==> config.mk <==
export PLATFORM = ihp-sg13g2
export DESIGN_NAME = mru_list_streamer_flat
export DESIGN_NICKNAME = d
export VERILOG_FILES = /design/src/rtl/mru_list_streamer_if.sv /design/src/rtl/mru_list_streamer.sv /design/src/flat_wrapper.sv
export SDC_FILE = /design/constraint.sdc
export NUM_CORES = 1
export LEC_CHECK = 0
export ABC_CLOCK_PERIOD_IN_PS = 2300
export BUFFER_PORTS_ARGS = -buffer_cell sg13g2_buf_2
export CAP_MARGIN = 10
export CELL_PAD_IN_SITES_DETAIL_PLACEMENT = 1
export CELL_PAD_IN_SITES_GLOBAL_PLACEMENT = 1
export CORE_MARGIN = 22
export CORE_UTILIZATION = 51
export CTS_CLUSTER_DIAMETER = 150
export CTS_CLUSTER_SIZE = 7
export DETAILED_ROUTE_END_ITERATION = 6
export GPL_ROUTABILITY_DRIVEN = 0
export PLACE_DENSITY = 0.94
export SETUP_SLACK_MARGIN = 0.15
export SLEW_MARGIN = 10
export SYNTH_ARGS = -nofsm -noshare
export SYNTH_HDL_FRONTEND = slang
export SYNTH_SLANG_ARGS = --single-unit
==> constraint.sdc <==
create_clock -name clk_in -period 2.3 [get_ports clk_in]
set_input_delay 0 -clock clk_in [delete_from_list [all_inputs] [get_ports clk_in]]
set_output_delay 0 -clock clk_in [all_outputs]
set_load 0.02 [all_outputs]
==> src/rtl/mru_list_streamer_if.sv <==
// Beat channel from mru_list_streamer to its consumer: one list entry per
// valid/ready handshake.
interface mru_list_streamer_if #(
    parameter int unsigned DATA_W = 8
);
    logic [DATA_W-1:0] m_data_out;
    logic [1:0]        m_index_out;
    logic              m_last_out;
    logic              m_valid_out;
    logic              m_ready_in;

    modport master (
        output m_data_out,
        output m_index_out,
        output m_last_out,
        output m_valid_out,
        input  m_ready_in
    );

    modport slave (
        input  m_data_out,
        input  m_index_out,
        input  m_last_out,
        input  m_valid_out,
        output m_ready_in
    );
endinterface

==> src/rtl/mru_list_streamer.sv <==
// Watches a 4-entry MRU list and streams every changed list as one frame of
// its leading valid entries, newest first. Changes that land mid-frame merge.
module mru_list_streamer #(
    parameter int unsigned DATA_W = 8,
    parameter int unsigned CNT_W  = 8
) (
    input  logic                  clk_in,
    input  logic                  reset_n_in,
    input  logic [DATA_W-1:0]     in_0,
    input  logic [DATA_W-1:0]     in_1,
    input  logic [DATA_W-1:0]     in_2,
    input  logic [DATA_W-1:0]     in_3,
    input  logic                  in_valid_0,
    input  logic                  in_valid_1,
    input  logic                  in_valid_2,
    input  logic                  in_valid_3,
    input  logic                  enable_in,
    mru_list_streamer_if.master   m,
    output logic                  busy_out,
    output logic [CNT_W-1:0]      overrun_cnt_out
);

    typedef enum logic {IDLE, SEND} state_t;

    state_t            state_q, state_d;
    logic [DATA_W-1:0] cur_d    [4];
    logic [3:0]        cur_v;
    logic [DATA_W-1:0] shadow_d [4];
    logic [3:0]        shadow_v;
    logic [DATA_W-1:0] snap_d   [4];
    logic [2:0]        len_now, len_q;
    logic [1:0]        idx_q;
    logic              pending_q;
    logic [CNT_W-1:0]  cnt_q;
    logic              change_det, handshake, is_last, start;

    assign cur_d[0] = in_0;
    assign cur_d[1] = in_1;
    assign cur_d[2] = in_2;
    assign cur_d[3] = in_3;
    assign cur_v    = {in_valid_3, in_valid_2, in_valid_1, in_valid_0};

    // Data of an invalid slot is don't-care, so it never counts as a change.
    always_comb begin
        change_det = 1'b0;
        for (int unsigned i = 0; i < 4; i++) begin
            if ((cur_v[i] != shadow_v[i]) ||
                (cur_v[i] && shadow_v[i] && (cur_d[i] != shadow_d[i])))
                change_det = 1'b1;
        end
    end

    always_comb begin
        casez (cur_v)
            4'b???0: len_now = 3'd0;
            4'b??01: len_now = 3'd1;
            4'b?011: len_now = 3'd2;
            4'b0111: len_now = 3'd3;
            default: len_now = 3'd4;
        endcase
    end

    assign handshake = (state_q == SEND) && m.m_ready_in;
    assign is_last   = ({1'b0, idx_q} == (len_q - 3'd1));
    assign start     = enable_in && (pending_q || change_det) &&
                       ((state_q == IDLE) || (handshake && is_last));

    always_ff @(posedge clk_in or negedge reset_n_in) begin
        if (!reset_n_in) state_q <= IDLE;
        else             state_q <= state_d;
    end

    always_comb begin
        state_d = state_q;
        unique case (state_q)
            IDLE: if (start && (len_now != 3'd0)) state_d = SEND;
            SEND: if (handshake && is_last)
                      state_d = (start && (len_now != 3'd0)) ? SEND : IDLE;
            default: state_d = IDLE;
        endcase
    end

    always_comb begin
        m.m_valid_out = (state_q == SEND);
        m.m_data_out  = '0;
        m.m_index_out = '0;
        m.m_last_out  = 1'b0;
        if (state_q == SEND) begin
            m.m_data_out  = snap_d[idx_q];
            m.m_index_out = idx_q;
            m.m_last_out  = is_last;
        end
        busy_out = (state_q == SEND);
    end

    always_ff @(posedge clk_in or negedge reset_n_in) begin
        if (!reset_n_in) begin
            for (int unsigned i = 0; i < 4; i++) begin
                shadow_d[i] <= '0;
                snap_d[i]   <= '0;
            end
            shadow_v  <= '0;
            len_q     <= '0;
            idx_q     <= '0;
            pending_q <= 1'b0;
            cnt_q     <= '0;
        end else begin
            for (int unsigned i = 0; i < 4; i++) shadow_d[i] <= cur_d[i];
            shadow_v <= cur_v;
            if (start) begin
                for (int unsigned i = 0; i < 4; i++) snap_d[i] <= cur_d[i];
                len_q     <= len_now;
                idx_q     <= '0;
                pending_q <= 1'b0;
            end else begin
                if (handshake && !is_last) idx_q <= idx_q + 2'd1;
                if (change_det)            pending_q <= 1'b1;
            end
            if (change_det && pending_q && !start && (cnt_q != '1))
                cnt_q <= cnt_q + 1'b1;
        end
    end

    assign overrun_cnt_out = cnt_q;

endmodule

==> src/flat_wrapper.sv <==
// flat-port wrapper written by rule: the top's interface ports become plain ports
module mru_list_streamer_flat 
#(
    parameter int unsigned DATA_W = 8,
    parameter int unsigned CNT_W  = 8
)
  (clk_in, reset_n_in, in_0, in_1, in_2, in_3, in_valid_0, in_valid_1, in_valid_2, in_valid_3, enable_in, busy_out, overrun_cnt_out, m_m_data_out, m_m_index_out, m_m_last_out, m_m_valid_out, m_m_ready_in);
  mru_list_streamer_if #(.DATA_W(DATA_W)) m_i ();
  input  logic clk_in;
  input  logic reset_n_in;
  input  logic [DATA_W-1:0] in_0;
  input  logic [DATA_W-1:0] in_1;
  input  logic [DATA_W-1:0] in_2;
  input  logic [DATA_W-1:0] in_3;
  input  logic in_valid_0;
  input  logic in_valid_1;
  input  logic in_valid_2;
  input  logic in_valid_3;
  input  logic enable_in;
  output logic busy_out;
  output logic [CNT_W-1:0] overrun_cnt_out;
  output wire logic [$bits(m_i.m_data_out)-1:0] m_m_data_out;
  output wire logic [$bits(m_i.m_index_out)-1:0] m_m_index_out;
  output wire logic [$bits(m_i.m_last_out)-1:0] m_m_last_out;
  output wire logic [$bits(m_i.m_valid_out)-1:0] m_m_valid_out;
  input wire logic [$bits(m_i.m_ready_in)-1:0] m_m_ready_in;
  assign m_m_data_out = m_i.m_data_out;
  assign m_m_index_out = m_i.m_index_out;
  assign m_m_last_out = m_i.m_last_out;
  assign m_m_valid_out = m_i.m_valid_out;
  assign m_i.m_ready_in = m_m_ready_in;
  mru_list_streamer #(.DATA_W(DATA_W), .CNT_W(CNT_W)) u_core (.clk_in(clk_in), .reset_n_in(reset_n_in), .in_0(in_0), .in_1(in_1), .in_2(in_2), .in_3(in_3), .in_valid_0(in_valid_0), .in_valid_1(in_valid_1), .in_valid_2(in_valid_2), .in_valid_3(in_valid_3), .enable_in(enable_in), .m(m_i), .busy_out(busy_out), .overrun_cnt_out(overrun_cnt_out));
endmodule
After elaboration in Yosys (flattened, before gate mapping)
Cells that the tools add are included.

Input bits: 40. Word-level logic and storage cells: 80. Register bits after elaboration: 83. Output and inout port bits: 21.

Bitwise logic cells: 3. Mux-type cells: 18. Order comparisons: 1. Equality and inequality tests: 13. Reduce and logical (&&, ||, !) cells: 28. Add/sub/neg operators: 3.

Operator list (number): inequality test 8 bit (4); two-way mux 8 bit (3); logical AND 1 bit (17); binary-select mux 8 bit (select 2 bit) (1); case mux 3 bit (4 select lines) (1); two-way mux 1 bit (9); adder 8 x 1 -> 8 bit, second input constant (1); inequality test 8 bit, second input constant (1); logical OR 1 bit (6); two-way mux 2 bit (3); == test 4 x 3 -> 1 bit, second input constant (1); inequality test 1 bit (4); nonzero test 2 bit (2); == test 2 x 3 -> 1 bit (1); == test 3 x 2 -> 1 bit, second input constant (1); >= comparator 3 bit, second input constant (1); inverter 2 -> 3 bit (1); nonzero test 3 bit (1); subtractor 3 x 1 -> 3 bit, second input constant (1); adder 2 x 1 -> 2 bit, second input constant (1); == test 2 x 1 -> 1 bit, second input constant (1); logical NOT 1 bit (2); inverter 1 bit (2); case mux 1 bit (2 select lines) (1).

Depth between registers and ports, before layout
Depth in word-level cells: 14. Depth in mapped cells: 10. Gate-level depth less buffers: 7.

Worst setup path after synthesis
Ideal clock, no wire load.

Kind: reg2reg. From: reg u_core.idx_q[0]. To: reg u_core.snap_d[0] in the netlist's numbering. Buffers on the path: 3. Stages on the path, launching flop included: 11. Required time: 2178 ps. Setup time: 122 ps. Slack: 944 ps. Arrival time: 1234 ps. Period minus slack after synthesis: 1356 ps. Cells stage by stage: dfrbpq_1 > buf_8 > nand3b_1 > o21ai_1 > a221oi_1 > o21ai_1 > and2_1 > o21ai_1 > buf_8 > buf_8 > mux2_1.

Cells in the longest elaborated chain, start to end: 4.

Ends and longest elaborated chain: from (decl) (RTL line mru_list_streamer.sv:32) `logic [1:0] idx_q;`; from (signal assigned) (RTL line mru_list_streamer.sv:116) `if (handshake && !is_last) idx_q <= idx_q + 2'd1;`; == test 2 x 3 -> 1 bit (RTL line mru_list_streamer.sv:64) `assign is_last = ({1'b0, idx_q} == (len_q - 3'd1));`; logical AND 1 bit (RTL line mru_list_streamer.sv:66) `((state_q == IDLE) || (handshake && is_last));`; logical OR 1 bit (RTL line mru_list_streamer.sv:66); logical AND 1 bit (RTL line mru_list_streamer.sv:65) `assign start = enable_in && (pending_q || change_det) &&`; to (signal, indexed assignment) (RTL line mru_list_streamer.sv:100) `snap_d[i] <= '0;`; to (decl) (RTL line mru_list_streamer.sv:30) `logic [DATA_W-1:0] snap_d [4];`.

No other way between the ends. A chain may end at the register's enable or synchronous reset.

Worst setup path after layout
From: reg u_core.idx_q[1]. To: reg u_core.snap_d[17] in the netlist's numbering.

Same word-level chain as after synthesis.

==> results.sh <==
export IMPL_peakVddDrop_mv=6.782
export IMPL_grt_overflow_total=0
export IMPL_placeableCoreArea_um2=12370
export IMPL_viasPerCell=6.509
export IMPL_route_detailed_drc=0
export IMPL_cp_start_kind="flip-flop"
export IMPL_path_max_fanout=8
export IMPL_synth_avg_cell_area_um2=25.02
export IMPL_drv_slew=0
export IMPL_syn_instance_count=260
export IMPL_fin_crit_sh_pct=85.12
export IMPL_clk_latency_ps=340
export IMPL_io_pins=61
export IMPL_synthTopCellsByCount="dfrbpq_1 (83), mux2_1 (35), xor2_1 (26)"
export IMPL_violations="max-fanout violations"
export IMPL_syn_nets=300
export IMPL_powerDensity_nw_per_um2=614.3
export IMPL_die_area_um2=24630
export IMPL_final_instance_count_excl_fill=405
export IMPL_portBuffers=60
export IMPL_grt_pass1_wl_um=22440
export IMPL_cts_root_buf="buf_4"
export IMPL_htree_levels=4
export IMPL_nFillCells=686
export IMPL_timing_hold_ws_ps=147.1
export IMPL_cts_buffer_depth=2
export IMPL_layout_min_cycle_time_ps=1958
export IMPL_ys_ff_latch=83
export IMPL_tap_cells=0
export IMPL_p_leak_nw=287.2
export IMPL_cts_num_sinks=83
export IMPL_rsz0062_at_grt="no"
export IMPL_final_net_count=434
export IMPL_multi_input_area_um2=2259
export IMPL_grt_max_degree=17
export IMPL_postRouteWirelength_um=14840
export IMPL_grtUsageTotal_pct=8.600
export IMPL_synth_most_common_cell="dfrbpq_1"
export IMPL_clock_fmax_ghz=0.5108
export IMPL_seq_area_frac_synth_pct=62.49
export IMPL_num_antenna_cells=0
export IMPL_fp_dieH_um=157.0
export IMPL_wl_per_cell_um=36.64
export IMPL_clk_pin_slew_ps=40
export IMPL_grt_antenna_before_repair=0
export IMPL_drt_initial_drc_count=183
export IMPL_finalSetupViolCount=0
export IMPL_synth_area_um2=6506
export IMPL_cts_tree="built"
export IMPL_ys_warn_count=1
export IMPL_start_util_pct=52.62
export IMPL_yosysTopAreaCell="dfrbpq_1"
export IMPL_layout_drive_gt1_share_pct=19.51
export IMPL_status="finished with violations"
export IMPL_synth_top_area_share_pct=62.49
export IMPL_drtAntennaViolNets=0
export IMPL_finalHoldViolations=0
export IMPL_synth_cell_types=24
export IMPL_die_x_um=157.0
export IMPL_hp_class="primary input to flip-flop"
export IMPL_critPathRequiredTime_ps=2520
export IMPL_seqCellArea_um2=4066
export IMPL_tightest_slew_ps=355.6
export IMPL_crit_type="flip-flop to flip-flop"
export IMPL_synth_top_flop_cell="dfrbpq_1"
export IMPL_fin_setup_tns_ps=0
export IMPL_rows=29
export IMPL_maxCapViolations=0
export IMPL_dr_pass1_iters=4
export IMPL_fin_util_pct=66.29
export IMPL_yosys_top_cells_area="dfrbpq_1 (62%), mux2_1 (9.8%), xor2_1 (5.8%)"
export IMPL_cts_buffers=17
export IMPL_vias=2636
export IMPL_arrival_ps=2180
export IMPL_grt_pass1_vias=2899
export IMPL_drv_fanout=1
export IMPL_endpoint_kind="flip-flop"
export IMPL_slew_headroom_pct=85.82
export IMPL_area_growth_pct=25.99
export IMPL_dp_hpwl_um=9330
export IMPL_post_place_cells=334
export IMPL_finalClockSkew_ps=4.795
routing by layer:
layer | vias to the layer above | track usage [%] | routed length (um)
Metal2 | 1263 | 23.33 | 8088
Metal5 | - | 0 | 19
Metal1 | 1263 | - | -
Metal3 | 106 | 11.77 | 5787
Metal4 | 4 | 0.8754 | 943
report_power, final:
part | internal (W) | total [W] | switching (W)
registers | 0.00250 | 0.00272 | 0.000219
clock network | 0.000542 | 0.000947 | 0.000405
logic | 0.000746 | 0.00137 | 0.000621
total | 0.00379 | 0.00504 | 0.00125
cells in the final DEF, fill, tap and decap left out, types with 5 or more instances in the layout:
| cell | count |
|---|---|
| nor3_1 | 5 |
| xor2_1 | 26 |
| dfrbpq_1 | 83 |
| mux4_1 | 8 |
| mux2_1 | 35 |
| xnor2_1 | 12 |
| buf_8 | 16 |
| buf_1 | 23 |
| inv_1 | 18 |
| buf_2 | 62 |
| nand2_1 | 7 |
| nor2b_1 | 6 |
| nor4_1 | 5 |
| nand3_1 | 7 |
| and2_1 | 20 |
| dlygate4sd3_1 | 40 |
| nand4_1 | 6 |
| o21ai_1 | 5 |
flip-flops by register name (all words and copies together), names as in the netlist:
name / cells
u_core.pending_q: 1
u_core.shadow_v: 4
u_core.snap_d: 32
u_core.shadow_d: 32
u_core.idx_q: 2
u_core.overrun_cnt_out: 8
u_core.busy_out: 1
u_core.len_q: 3
final timing paths:
| check | from | end | slack, ps | cells past startpoint |
|---|---|---|---|---|
| setup / recovery | u_core.idx_q[1] | u_core.snap_d[17] | 340 | 9 |
| hold / removal | in_1[2] | u_core.shadow_d[18] | 150 | 2 |
| setup reg to reg | u_core.idx_q[1] | u_core.snap_d[17] | 340 | 9 |
| hold reg to reg | u_core.overrun_cnt_out[4] | u_core.overrun_cnt_out[4] | 290 | 1 |
| max in group asynchronous | reset_n_in | u_core.shadow_d[10] | 1250 | 5 |
| min in group asynchronous | reset_n_in | u_core.snap_d[29] | 260 | 2 |
area by class of cell:
type / instances / share of cell area (%)
Sequential cell: 83 / 49.60
Multi-Input combinational cell: 162 / 27.56
Timing Repair Buffer: 125 / 16.87
Clock buffer: 17 / 4.781
Clock inverter: 13 / 0.8632
Inverter: 5 / 0.3320
worst max-delay path, stage by stage, from the launching register on:
cell and delay, ps:
dfrbpq_1 270, nand2b_1 120, o21ai_1 80, a221oi_1 340, o21ai_1 200, and2_1 140, o21ai_1 60, buf_2 180
buf_1 230, mux2_1 220
logic make-up after synthesis:
kind of cell | count (synthesis) | share of synthesized area (%)
AOI/OAI and AO/OA | 12 | 1.922
xor gates and xnor gates | 38 | 8.478
buffers and inverters | 15 | 2.789
DFF | 83 | 62.49
muxes | 43 | 14.45
and+or+nand+nor | 69 | 9.872
what timing repair did:
| action | 4_1_cts | 5_1_grt |
|---|---|---|
| hold endpoints to repair | 78 | 0 |
| setup endpoints to repair | 0 | 13 |
| hold buffers | 40 | 0 |
| resized for setup | 0 | 0 |
| setup buffers | 0 | 1 |
stage by stage:
step	setup slack [ps]	power, W	cell area, um2
final	342.2	0.005036	8197
after global routing	246.8	0.005238	8197
after CTS	264.3	0.005015	8190
after detailed placement	354.9	0.003988	7074
after global placement	460.0	0.003926	7074
after floorplan	944.3	0.003592	6506
No activity file was read; power rests on OpenSTA's default activity.
